[src/rtl/fp_pipe_skid_buffer_pkg.sv]
// Shared pipeline definitions for the skid buffer stage.
// The state encoding doubles as the occupancy count, so the
// occupancy output is simply the state register.
package fp_pipe_skid_buffer_pkg;

  typedef enum logic [1:0] {
    ST_EMPTY = 2'd0,
    ST_HALF  = 2'd1,
    ST_FULL  = 2'd2
  } state_t;

endpackage

[src/rtl/fp_pipe_skid_buffer.sv]
// Two-entry elastic buffer between a pipeline data register and the
// next floating-point operator stage. The upstream stall comes only
// from registered state, which breaks the combinational stall chain
// between stages. Head drives out_data; skid catches the word in
// flight when the downstream stalls.
module fp_pipe_skid_buffer
  import fp_pipe_skid_buffer_pkg::*;
#(
  parameter int DataWidth = 32
) (
  input  logic                 clk,
  input  logic                 rst,
  input  logic                 flush,
  input  logic                 in_vld,
  input  logic [DataWidth-1:0] in_data,
  output logic                 in_stall,
  output logic                 out_vld,
  output logic [DataWidth-1:0] out_data,
  input  logic                 out_stall,
  output logic [1:0]           occupancy
);

  state_t               state_q;
  state_t               state_d;
  logic [DataWidth-1:0] head_q;
  logic [DataWidth-1:0] skid_q;
  logic                 push;
  logic                 pop;
  logic                 head_en;
  logic                 head_from_skid;
  logic                 skid_en;

  // Outputs decode state only, so no input reaches an output combinationally.
  assign out_vld   = (state_q != ST_EMPTY);
  assign in_stall  = (state_q == ST_FULL);
  assign occupancy = state_q;
  assign out_data  = head_q;

  assign push = in_vld && !in_stall;
  assign pop  = out_vld && !out_stall;

  // Next-state and register-enable decode; flush overrides everything.
  always_comb begin
    state_d        = state_q;
    head_en        = 1'b0;
    head_from_skid = 1'b0;
    skid_en        = 1'b0;
    case (state_q)
      ST_EMPTY: begin
        if (push) begin
          state_d = ST_HALF;
          head_en = 1'b1;
        end
      end
      ST_HALF: begin
        if (push && pop) begin
          head_en = 1'b1;
        end else if (push) begin
          state_d = ST_FULL;
          skid_en = 1'b1;
        end else if (pop) begin
          state_d = ST_EMPTY;
        end
      end
      ST_FULL: begin
        if (pop) begin
          state_d        = ST_HALF;
          head_en        = 1'b1;
          head_from_skid = 1'b1;
        end
      end
      default: begin
        state_d = ST_EMPTY;
      end
    endcase
    if (flush) begin
      state_d        = ST_EMPTY;
      head_en        = 1'b0;
      head_from_skid = 1'b0;
      skid_en        = 1'b0;
    end
  end

  // State register with synchronous reset.
  always_ff @(posedge clk) begin
    if (rst) begin
      state_q <= ST_EMPTY;
    end else begin
      state_q <= state_d;
    end
  end

  // Head and skid data registers, cleared on reset and loaded by their enables.
  always_ff @(posedge clk) begin
    if (rst) begin
      head_q <= '0;
      skid_q <= '0;
    end else begin
      if (head_en) begin
        head_q <= head_from_skid ? skid_q : in_data;
      end
      if (skid_en) begin
        skid_q <= in_data;
      end
    end
  end

endmodule

[config.mk]
export PLATFORM = asap7
export DESIGN_NAME = fp_pipe_skid_buffer
export DESIGN_NICKNAME = d
export VERILOG_FILES = /design/src/rtl/fp_pipe_skid_buffer_pkg.sv /design/src/rtl/fp_pipe_skid_buffer.sv
export SDC_FILE = /design/constraint.sdc
export NUM_CORES = 1
export LEC_CHECK = 0
export ABC_AREA = 1
export BUFFER_PORTS_ARGS = -buffer_cell BUFx3_ASAP7_75t_R
export CORE_UTILIZATION = 59
export CORNER = BC
export CTS_BUF_LIST = BUFx8_ASAP7_75t_R
export CTS_CLUSTER_DIAMETER = 8
export CTS_CLUSTER_SIZE = 12
export DETAILED_ROUTE_END_ITERATION = 10
export PLACE_DENSITY = 0.84
export RECOVER_POWER = 100
export SYNTH_ARGS = -nofsm -noshare
export SYNTH_HDL_FRONTEND = slang
export SYNTH_SLANG_ARGS = --single-unit
[constraint.sdc]
# times in ps, capacitances in fF
create_clock -name clk -period 200 [get_ports clk]
set_input_delay 40 -clock clk [delete_from_list [all_inputs] [get_ports clk]]
set_output_delay 40 -clock clk [all_outputs]
set_load 0.5 [all_outputs]
[asap7_excerpts/config.mk]
# From asap7/config.mk (excerpt)
# The design's config.mk overrides what is set with ?=.
export DONT_USE_CELLS          = *x1p*_ASAP7* *xp*_ASAP7*
export DONT_USE_CELLS          += SDF* ICG*
export MIN_ROUTING_LAYER       ?= M2
export MIN_CLK_ROUTING_LAYER   ?= M4
export MAX_ROUTING_LAYER       ?= M7
[asap7_excerpts/tech.lef]
# From asap7/lef/asap7_tech_1x_201209.lef (excerpt)
LAYER M2
  TYPE ROUTING ;
  DIRECTION HORIZONTAL ;
  WIDTH 0.018 ;
  PITCH 0.045 0.036 ;
END M2
LAYER M3
  TYPE ROUTING ;
  DIRECTION VERTICAL ;
  PITCH 0.036 ;
  WIDTH 0.018 ;
END M3
LAYER M4
  TYPE ROUTING ;
  DIRECTION HORIZONTAL ;
  PITCH 0.048 ;
  WIDTH 0.024 ;
END M4
LAYER M5
  TYPE ROUTING ;
  DIRECTION VERTICAL ;
  PITCH 0.048 ;
  WIDTH 0.024 ;
END M5
LAYER M6
  TYPE ROUTING ;
  DIRECTION HORIZONTAL ;
  PITCH 0.064 ;
  WIDTH 0.032 ;
END M6
LAYER M7
  TYPE ROUTING ;
  DIRECTION VERTICAL ;
  PITCH 0.064 ;
  WIDTH 0.032 ;
  TYPE ROUTING ;
  DIRECTION VERTICAL ;
END M7
# From asap7/lef/asap7sc7p5t_28_R_1x_220121a.lef (excerpt)
SITE asap7sc7p5t
  CLASS CORE ;
  SIZE 0.054 BY 0.270 ;
END asap7sc7p5t
[asap7_excerpts/setRC.tcl]
# From asap7/setRC.tcl (excerpt)
# Resistance in kohm and capacitance in fF, per um of wire. Final timing uses extracted values instead.
set_layer_rc -layer M2 -resistance 4.62311E-02 -capacitance 1.84542E-01
set_layer_rc -layer M3 -resistance 3.63251E-02 -capacitance 1.53955E-01
set_layer_rc -layer M4 -resistance 2.03083E-02 -capacitance 1.89434E-01
set_layer_rc -layer M5 -resistance 1.93005E-02 -capacitance 1.71593E-01
set_layer_rc -layer M6 -resistance 1.18619E-02 -capacitance 1.76146E-01
set_layer_rc -layer M7 -resistance 1.25311E-02 -capacitance 1.47030E-01
set_wire_rc -signal -resistance 3.23151E-02 -capacitance 1.73323E-01
set_wire_rc -clock -resistance 5.13971E-02 -capacitance 1.44549E-01
[asap7_excerpts/cells.lib]
/* Parts of the Liberty data used for synthesis and timing (excerpt, values as in the source).
   Cells: for some kinds of gate, the type with the most instances after synthesis of the first run.
   It also covers part of the worst setup path after layout of the first run. Delay tables are given
   for some arcs of that path, cut to the rows and columns near its slews and loads. All files have
   the units and conditions of the first. Other cells, attributes and tables are omitted. */
/* asap7/lib/NLDM/asap7sc7p5t_INVBUF_RVT_FF_nldm_220122.lib.gz */
library (asap7sc7p5t_INVBUF_RVT_FF_nldm_211120) {
  delay_model : table_lookup;
  capacitive_load_unit (1,ff);
  leakage_power_unit : "1pW";
  time_unit : "1ps";
  voltage_unit : "1V";
  input_threshold_pct_fall : 50;
  input_threshold_pct_rise : 50;
  nom_temperature : 0;
  nom_voltage : 0.77;
  output_threshold_pct_fall : 50;
  output_threshold_pct_rise : 50;
  slew_lower_threshold_pct_fall : 10;
  slew_lower_threshold_pct_rise : 10;
  slew_upper_threshold_pct_fall : 90;
  slew_upper_threshold_pct_rise : 90;
  operating_conditions (PVT_0P77V_0C) {
    process : 1;
    temperature : 0;
    voltage : 0.77;
  }
  lu_table_template (delay_template_7x7_x1) {
    variable_1 : input_net_transition;
    variable_2 : total_output_net_capacitance;
  }
  cell (BUFx2_ASAP7_75t_R) {
    area : 0.0729;
    pin (Y) {
      direction : output;
      function : "A";
      timing () {
        related_pin : "A";
        timing_sense : positive_unate;
        timing_type : combinational;
        cell_rise (delay_template_7x7_x1) {
          index_1 ("10, 20, 40");
          index_2 ("2.88, 5.76, 11.52");
          values ( \
            "16.6819, 20.7855, 28.5441", \
            "19.4002, 23.4934, 31.2509", \
            "23.184, 27.2907, 35.1222" \
          );
        }
      }
    }
    pin (A) {
      direction : input;
      capacitance : 0.577042;
    }
  }
  cell (BUFx3_ASAP7_75t_R) {
    area : 0.08748;
    pin (Y) {
      direction : output;
      function : "A";
      timing () {
        related_pin : "A";
        timing_sense : positive_unate;
        timing_type : combinational;
        cell_fall (delay_template_7x7_x1) {
          index_1 ("20, 40, 80");
          index_2 ("1.44, 2.88, 5.76");
          values ( \
            "16.8735, 18.4813, 21.196", \
            "21.4569, 23.1935, 26.0286", \
            "27.9178, 29.7985, 32.795" \
          );
        }
      }
    }
    pin (A) {
      direction : input;
      capacitance : 0.693513;
    }
  }
  cell (BUFx6f_ASAP7_75t_R) {
    area : 0.1458;
    pin (Y) {
      direction : output;
      function : "A";
      timing () {
        related_pin : "A";
        timing_sense : positive_unate;
        timing_type : combinational;
        cell_fall (delay_template_7x7_x1) {
          index_1 ("10, 20, 40");
          index_2 ("11.52, 23.04");
          values ( \
            "17.745, 22.5971", \
            "20.795, 25.6444", \
            "25.426, 30.38" \
          );
        }
      }
    }
    pin (A) {
      direction : input;
      capacitance : 1.33316;
    }
  }
  cell (INVx1_ASAP7_75t_R) {
    area : 0.04374;
    leakage_power () {
      value : 32.6162;
    }
    pin (Y) {
      direction : output;
      function : "!A";
    }
    pin (A) {
      direction : input;
      capacitance : 0.683716;
    }
  }
}
/* asap7/lib/NLDM/asap7sc7p5t_OA_RVT_FF_nldm_211120.lib.gz */
library (asap7sc7p5t_OA_RVT_FF_nldm_211120) {
  cell (OAI21x1_ASAP7_75t_R) {
    area : 0.11664;
    leakage_power () {
      value : 91.5746;
    }
    pin (Y) {
      direction : output;
      function : "(!A1 * !A2) + (!B)";
    }
    pin (A1) {
      direction : input;
      capacitance : 1.23921;
    }
    pin (A2) {
      direction : input;
      capacitance : 1.07892;
    }
    pin (B) {
      direction : input;
      capacitance : 1.37889;
    }
  }
}
/* asap7/lib/NLDM/asap7sc7p5t_SIMPLE_RVT_FF_nldm_211120.lib.gz */
library (asap7sc7p5t_SIMPLE_RVT_FF_nldm_250407) {
  lu_table_template (delay_template_7x7) {
    variable_1 : input_net_transition;
    variable_2 : total_output_net_capacitance;
  }
  cell (NAND2x1_ASAP7_75t_R) {
    area : 0.08748;
    cell_leakage_power : 73.0228;
    leakage_power () {
      value : 73.0228;
    }
    pin (Y) {
      direction : output;
      function : "(!A) + (!B)";
    }
    pin (A) {
      direction : input;
      capacitance : 1.07898;
    }
    pin (B) {
      direction : input;
      capacitance : 1.08055;
    }
  }
  cell (NOR2x1_ASAP7_75t_R) {
    area : 0.08748;
    cell_leakage_power : 45.8729;
    leakage_power () {
      value : 45.8729;
    }
    pin (Y) {
      direction : output;
      function : "(!A * !B)";
    }
    pin (A) {
      direction : input;
      capacitance : 1.08944;
    }
    pin (B) {
      direction : input;
      capacitance : 1.10419;
    }
  }
  cell (NOR2x2_ASAP7_75t_R) {
    area : 0.1458;
    pin (Y) {
      direction : output;
      function : "(!A * !B)";
      timing () {
        related_pin : "A";
        timing_sense : negative_unate;
        timing_type : combinational;
        cell_fall (delay_template_7x7) {
          index_1 ("10, 20, 40");
          index_2 ("2.88, 5.76, 11.52");
          values ( \
            "10.2645, 13.7471, 20.5541", \
            "13.02, 16.8879, 23.7455", \
            "16.8085, 21.8272, 29.9906" \
          );
        }
      }
    }
    pin (A) {
      direction : input;
      capacitance : 2.10831;
    }
    pin (B) {
      direction : input;
      capacitance : 2.22658;
    }
  }
}
/* asap7/lib/NLDM/asap7sc7p5t_SEQ_RVT_FF_nldm_220123.lib */
library (asap7sc7p5t_SEQ_RVT_FF_nldm_220123) {
  lu_table_template (delay_template_7x7) {
    variable_1 : input_net_transition;
    variable_2 : total_output_net_capacitance;
  }
  cell (DFFHQNx1_ASAP7_75t_R) {
    area : 0.2916;
    leakage_power () {
      value : 150.698;
    }
    pin (QN) {
      direction : output;
      function : "IQN";
    }
    pin (CLK) {
      direction : input;
      capacitance : 0.52201;
    }
    pin (D) {
      direction : input;
      capacitance : 0.62135;
    }
    ff (IQN,IQNN) {
      clocked_on : "CLK";
      next_state : "!D";
    }
  }
  cell (DFFHQNx2_ASAP7_75t_R) {
    area : 0.30618;
    pin (QN) {
      direction : output;
      function : "IQN";
      timing () {
        related_pin : "CLK";
        timing_sense : non_unate;
        timing_type : rising_edge;
        cell_rise (delay_template_7x7) {
          index_1 ("5, 10, 20");
          index_2 ("1.44, 2.88, 5.76");
          values ( \
            "39.372, 43.2268, 49.3688", \
            "40.9389, 44.7913, 50.9558", \
            "43.5267, 47.3786, 53.5183" \
          );
        }
      }
    }
    pin (CLK) {
      direction : input;
      capacitance : 0.521959;
    }
    pin (D) {
      direction : input;
      capacitance : 0.621553;
    }
    ff (IQN,IQNN) {
      clocked_on : "CLK";
      next_state : "!D";
    }
  }
}
* Yosys cells after proc, flatten, opt, wreduce, memory -nomap -nowiden *
Index checks and enable logic that the tools add are counted.

storage, ports and cells
  bits in registers = 66
  bits in latches = 0
  RAM bits = 0
  ROM bits = 0
  input bits = 37
  output and inout port bits = 36
  logic and storage cells = 35
  memories = 0

operators by class
  add/subtract/negate cells = 0
  multipliers = 0
  divide/modulo/power cells = 0
  order comparisons = 0
  eq/ne operators = 6
  shift operators = 0
  multiplexer cells = 17
  bitwise operators = 0
  reduce and logical (&&, ||, !) cells = 9

operators by type and width
  kind                                                                    number
  32-bit 2-to-1 mux                                                       1
  2-bit 2-to-1 mux                                                        5
  1-bit 2-to-1 mux                                                        9
  2-bit case mux with 3 select lines                                      1
  2-bit != test (second input constant)                                   2
  4-bit AND reduction                                                     1
  1-bit logical AND                                                       3
  3-bit != test (second input constant)                                   1
  1-bit case mux with 3 select lines                                      1
  2-bit by 1-bit equality test with 1-bit output (second input constant)  1
  2-bit equality test (second input constant)                             1
  1-bit logical NOT                                                       2
  2-bit logical NOT                                                       1
  2-bit by 1-bit != test with 1-bit output (second input constant)        1
  2-bit nonzero test                                                      1
  2-bit OR reduction                                                      1

* Logic depth before layout (Yosys ltp) *
Gate-level depths: netlist of the first run.

  depth after elaboration = 7
  mapped depth = 8
  gate-level depth less buffers = 6

* Worst setup path after synthesis of the first run *
OpenSTA, ideal clock, no wires.

  path type = input-to-reg
  start point = input flush
  end point = register head_q[0] (netlist: out_data[0])
  library setup time = 15.3 ps
  data arrival time = 161.5 ps
  data required time = 184.7 ps
  slack = 23.2 ps
  stages = 8
  buffers on the path = 2
  cell sequence = BUFx3 > NOR2x2 > INVx2 > NOR2x1 > OAI21x1 > BUFx6f > NOR2x1 > NOR2x1

on the way
  longest elaborated chain between the ends = 2
  elaborated cells between the ends (all ways) = 3
  classes of those cells = 3 x mux

ends and longest elaborated chain
  element               line                        RTL
  from (decl)           fp_pipe_skid_buffer.sv:13   input logic flush,
  1-bit 2-to-1 mux      fp_pipe_skid_buffer.sv:76   if (flush) begin
  32-bit 2-to-1 mux     fp_pipe_skid_buffer.sv:100  head_q <= head_from_skid ? skid_q : in_data;
  to (signal assigned)  fp_pipe_skid_buffer.sv:100
  to (decl)             fp_pipe_skid_buffer.sv:25   logic [DataWidth-1:0] head_q;

Parallel ways exist; a longest one is shown, timed or not.
A chain may end at the register's enable or synchronous reset.

* Worst setup path in the final report of the first run *
  start point = register state_q[1] (netlist: occupancy[1])
  end point = output in_stall

on the way
  longest elaborated chain between the ends = 1

ends and longest elaborated chain
  element                 line                       RTL
  from (decl)             fp_pipe_skid_buffer.sv:23  state_t state_q;
  from (signal assigned)  fp_pipe_skid_buffer.sv:89  state_q <= state_d;
  2-bit equality test     fp_pipe_skid_buffer.sv:35  assign in_stall = (state_q == ST_FULL);
  to (decl)               fp_pipe_skid_buffer.sv:16  output logic in_stall,

No other way between the ends.

* Use of the excerpt's cells after synthesis of the first run *
instances and area
  library cell      number  total area (µm²)
  INVx1             99      4.330
  NOR2x1            68      5.949
  NAND2x1           67      5.861
  DFFHQNx1          66      19.246
  OAI21x1           66      7.698
  BUFx2             28      2.041
  BUFx3             10      0.875
  BUFx6f            3       0.437
  NOR2x2            2       0.292
  other types (12)  108     13.486
  all cells         517     60.215

* Cell delays on the worst setup path of the routed design of the first run *
Extracted parasitics: loads include the wires, and delays are computed at the effective capacitance, not at the whole load.

start of the path
  path type = reg-to-output
  clock arrival at the launching flip-flop = 39.2 ps

arc by arc
  library cell  timing arc  transitions   wire delay to the input (ps)  slew at the input (ps)  load (fF)  arc delay (ps)  arrival at the output (ps)
  DFFHQNx2      CLK -> QN   rise -> rise  0.0                           11.1                    1.37       41.0            80.2
  BUFx2         A -> Y      rise -> rise  0.1                           14.6                    4.70       20.4            100.7
  NOR2x2        A -> Y      rise -> fall  0.3                           17.6                    3.19       12.6            113.6
  BUFx6f        A -> Y      fall -> fall  0.6                           14.7                    19.09      21.0            135.2
  BUFx3         A -> Y      fall -> fall  1.2                           22.1                    0.80       16.6            153.1

end of the path
  data arrival time = 153.1 ps
  data required time = 160.0 ps
  slack = 6.9 ps

==> results of run 1 <==
what timing repair did:
item	4_1_cts	5_1_grt
cloned	0	0
hold endpoints to repair	0	0
setup buffers	1	1
setup endpoints to repair	1	1
resized for setup	4	0
worst paths after layout:
kind | start | endpoint | slack, ps | cells after the start
hold / removal | rst | skid_q[3]$_SDFFE_PP0P_ | 12 | 2
setup / recovery | occupancy[1]$_SDFFE_PP0P_ | in_stall | 7 | 4
hold reg to reg | out_data[9]$_SDFFE_PP0P_ | out_data[9]$_SDFFE_PP0P_ | 47 | 3
setup reg to reg | occupancy[1]$_SDFFE_PP0P_ | out_data[3]$_SDFFE_PP0P_ | 7 | 7
routing by layer:
metal / track usage / vias to the layer above
M1: - / 1749
M2: 0.205 / 2262
M3: 0.189 / 228
M4: 0.0349 / 47
M5: 0.0324 / 0
M6: 0 / 0
M7: 0 / -
final cells by class:
| type | instances | area (um2) |
|---|---|---|
| clock inverters | 5 | 0.262 |
| inverters | 102 | 4.55 |
| flip-flops and latches | 66 | 19.3 |
| repair buffers | 98 | 8.31 |
| multi-input cells | 308 | 33.1 |
| fillers | 553 | 30.8 |
| clock buffers | 11 | 1.92 |
| well taps | 74 | 2.16 |
cells by family after synthesis:
family / synth area share
simple gates: 0.351
buf+inv: 0.131
fa+ha+maj: 0.00218
flops: 0.320
compound gates: 0.196
registers in the layout, summed over array words and instances, names as in the netlist:
| signal | cells |
|---|---|
| occupancy | 2 |
| out_data | 32 |
| skid_q | 32 |
power groups by stage:
stage	Clock [uW]	Sequential (uW)	Combinational, uW
after CTS	444	531	219
after detailed placement	0	545	218
after global placement	0	545	217
after global routing	460	531	221
final	441	530	210
after floorplan	0	544	150
synthesized netlist by cell type:
cell type   n  share of area
AND2x2      1         0.0015
INVx1      99          0.072
INVx3       1         0.0012
OR3x1       1         0.0015
NAND2x2     2         0.0048
MAJx2       1         0.0022
AOI21x1    33          0.064
INVx4       1         0.0015
DFFHQNx1   66           0.32
NOR2x1     68          0.099
NOR2x2      2         0.0048
OR4x1      32          0.054
OAI22x1     1         0.0024
OAI21x1    66           0.13
BUFx2      28          0.034
INVx2       1        0.00097
NAND3x1    33          0.088
BUFx6f      3         0.0073
NAND2x1    67          0.097
OA211x2     1         0.0019
BUFx3      10          0.015
stage by stage:
stage | cells | util | worst slack [ps] | hold slack (ps) | cell area [um2]
after global placement | 646 | 0.675 | 23.1 | 46.3 | 67.7
after global routing | 664 | 0.693 | 2.29 | 11.4 | 69.5
after CTS | 663 | 0.698 | 1.85 | 11.8 | 70.1
after floorplan | 517 | - | 23.2 | 45.2 | 60.2
final | 664 | 0.693 | 6.85 | 12.4 | 69.5
after detailed placement | 646 | 0.675 | 19.9 | 46.8 | 67.7
==> run_results.csv, run 1 <==
group,metric,value,unit
run_status,outcome,"completed",
final_layout,nets,622,
critical_path,path_class,"reg2out",
power,comb_power_share,0.178,
clock_tree,clk_latency,41,ps
floorplan,dieArea,146,um2
route,wl_m4,108,um
critical_path,path_delay_family,"buffers and inverters",
route,drt-total-wl,1.09,mm
logic_synthesis,yosys_warnings,1,
sta,skew,2.56,ps
floorplan,start_util,0.600,
route,wl_per_cell,1.65,um
power,p_total,1180,uW
logic_synthesis,syn_nets,554,
sta,fmax,5180,MHz
hold_path,hp-class,"in2reg",
route,wl_m3,524,um
floorplan,ios,73,
logic_synthesis,yosysSeqAreaShare,0.320,
flow_run,max_cap_viol_count,0,
critical_path,crit_fanout,12,
critical_path,worstPathRequired,160,ps
final_layout,antenna_cells,0,
clock_tree,holdBufCountCts,0,
critical_path,crit_chain,"BUFx2, NOR2x2, BUFx6f, BUFx3",
route,drt-initial-drc-count,63,
placement,gp_congestion,0.554,
route,firstDrtPassIters,3,
power,p_int,860,uW
sta,drv_slew,0,
sta,finalHoldViolCount,0,
route,wl_m2,425,um
clock_tree,root_buffer,"BUFx8",
power,p_leak,0.0408,uW
final_layout,layout-drive-gt1-share,0.208,
power,p_sw,321,uW
critical_path,arrival,153,ps
sta,maxSlewHeadroom,0.739,
logic_synthesis,synthDistinctLibCells,21,
clock_tree,h-tree-depth,3,
final_layout,final_cell_mix,"INVx1 (102), NOR2x1 (68), NAND2x1 (67), OAI21x1 (66), DFFHQNx1 (64)",
sta,setup_tns,0,ps
power,p_seq_frac,0.449,
sta,final.period_utilization,0.966,
clock_tree,numCtsBuffers,9,
final_layout,area_delta_synth_final,15.5,%
clock_tree,cts_tree,"done",
power,p_sw_frac,0.272,
global_route,first_global_vias,4063,
clock_tree,cts_sinks,66,
route,via_per_inst,6.45,
sta,rsz0062_at_grt,"no",
placement,place_hpwl,787,um
clock_tree,path_clk_slew,11,ps
floorplan,num_rows,37,
global_route,grt_pass1_wl,1.83,mm
global_route,grt_start_max_net_pins,33,
route,top_layer,"M5",
floorplan,die_h,12.1,um
critical_path,cpPeakStageDelay,41,ps
sta,period_needed,193,ps
logic_synthesis,syn-mean-instance-area,0.116,um2
route,vias,4286,
floorplan,core_area,100,um2
logic_synthesis,ys_ff_latch,66,
placement,port_buffers,72,
logic_synthesis,netlist_instances,517,
global_route,overflow,0,
power,ir_drop,6.29,mV
final_layout,mostFrequentLayoutCell,"INVx1",
critical_path,crit_buf_inv,3,
floorplan,die_x,12.1,um
critical_path,end_kind,"primary output",
route,postRouteAntennaNets,0,
global_route,grt_usage,0.0945,
route,route.detailed.drc,0,
critical_path,startpoint_type,"flip-flop",
power,p_per_area,17000,nW/um2
sta,finalSetupViolations,0,
critical_path,slowest_stage,"DFFHQNx2",
power,clkPwrFrac,0.373,
clock_tree,clock_path_buffers,2,
sta,tightest_slew,83.4,ps
logic_synthesis,synthesis.area,60.2,um2
Power figures use the tool's default switching activity.
==> inputs of run 2 (changes only) <==
PLACE_DENSITY = default   (was 0.84)
PLACE_DENSITY_LB_ADDON = 0.15   (was default)
==> run_results.csv, run 2 (synthesis gave the netlist of run 1 again) <==
group,metric,value,unit
clock_tree,path_clk_slew,12,ps
clock_tree,h-tree-depth,3,
route,via_per_inst,6.45,
final_layout,nets,624,
critical_path,startpoint,"occupancy[1]$_SDFFE_PP0P_",
route,drt-initial-drc-count,46,
global_route,overflow,0,
hold_path,worstHoldStart,"in_data[10]",
route,wl_per_cell,1.67,um
hold_path,hp-class,"in2reg",
floorplan,dieArea,146,um2
critical_path,path_class,"reg2out",
critical_path,worstPathRequired,160,ps
final_layout,mostFrequentLayoutCell,"INVx1",
placement,gp_congestion,0.546,
sta,period_needed,193,ps
global_route,first_global_vias,4242,
clock_tree,clock_path_buffers,2,
power,p_per_area,17200,nW/um2
clock_tree,clk_latency,40,ps
floorplan,die_x,12.1,um
sta,rsz0062_at_grt,"no",
clock_tree,root_buffer,"BUFx8",
critical_path,crit_fanout,18,
clock_tree,holdBufCountCts,0,
route,drt-total-wl,1.11,mm
global_route,grt_start_max_net_pins,34,
global_route,grt_usage,0.0982,
final_layout,layout-drive-gt1-share,0.211,
route,vias,4297,
critical_path,r2r_start,"occupancy[1]$_SDFFE_PP0P_",
final_layout,antenna_cells,0,
clock_tree,cts_tree,"done",
final_layout,fin_util,0.698,
floorplan,ios,73,
flow_run,max_cap_viol_count,0,
final_layout,final_cell_mix,"INVx1 (101), NAND2x1 (68), NOR2x1 (68), OAI21x1 (66), DFFHQNx1 (64)",
run_status,outcome,"completed",
placement,port_buffers,72,
clock_tree,numCtsBuffers,9,
route,postRouteAntennaNets,0,
floorplan,die_h,12.1,um
sta,final.period_utilization,0.964,
sta,skew,1.77,ps
sta,finalHoldViolCount,0,
critical_path,arrival,153,ps
final_layout,fin_cells,666,
sta,setup_tns,0,ps
power,p_leak,0.0415,uW
power,ir_drop,6.34,mV
critical_path,end_kind,"primary output",
floorplan,start_util,0.600,
floorplan,num_rows,37,
route,route.detailed.drc,0,
sta,drv_slew,0,
sta,maxSlewHeadroom,0.668,
floorplan,core_area,100,um2
placement,place_hpwl,794,um
sta,finalSetupViolations,0,
placement,post-place-ws,15.3,ps
sta,fmax,5190,MHz
sta,tightest_slew,106,ps
final_layout,area_delta_synth_final,16.2,%
final_layout,fill_cells,604,
clock_tree,cts_sinks,66,
sta,setup_ws,7.18,ps
route,firstDrtPassIters,3,
global_route,grt_pass1_wl,1.90,mm
critical_path,startpoint_type,"flip-flop",
placement,dp_cells,648,
[run 2: worst max-delay path, stage by stage (launching register included)]
cell and delay (ps):
DFFHQNx2 42, BUFx3 18, NOR2x2 11, BUFx12f 19, BUFx3 17
[run 2: report_power, final]
part           internal [uW]  leakage [uW]  total [uW]  switching [uW]
combinational           83.1        0.0287         213             130
sequential               524        0.0109         530            5.68
clock                    275       0.00192         463             188
total                    882        0.0415        1210             324
[run 2: final timing paths]
kind	end	slack (ps)	cells past startpoint
worst max register to register	out_data[31]$_SDFFE_PP0P_	8	8
worst min-delay path	skid_q[10]$_SDFFE_PP0P_	23	4
worst min register to register	out_data[16]$_SDFFE_PP0P_	47	3
worst max-delay path	in_stall	7	4
[run 2: area by class of cell]
class,instances,area (um2),area share
well taps,74,2.16,0.0308
inverters,102,4.52,0.0646
repair buffers,100,8.73,0.125
clock inverters,4,0.204,0.00292
multi-input cells,308,33.0,0.472
clock buffers,12,2.10,0.0300
flip-flops and latches,66,19.3,0.275
[run 2: through the flow]
step	total power, uW	instance area (um2)	hold WS (ps)
final	1210	70.0	22.8
after global routing	1240	70.0	22.8
after CTS	1220	70.6	22.6
after detailed placement	765	68.1	47.3
after global placement	763	68.1	47.0
after floorplan	694	60.2	45.2
[run 2: timing repair]
item,in CTS,in global routing
setup buffers,2,0
resized for setup,3,1
cloned,0,0
endpoints found under the setup margin,1,1
[run 2: metal layers]
| metal | wire length [um] | GRT usage | vias up | part of all wire |
|---|---|---|---|---|
| M7 | 0 | 0 | - | 0 |
| M2 | 441 | 0.219 | 2279 | 0.40 |
| M4 | 95 | 0.0276 | 45 | 0.086 |
| M1 | - | - | 1753 | - |
| M6 | 0 | 0 | 0 | 0 |
| M3 | 539 | 0.200 | 220 | 0.49 |
| M5 | 33 | 0.0316 | 0 | 0.030 |
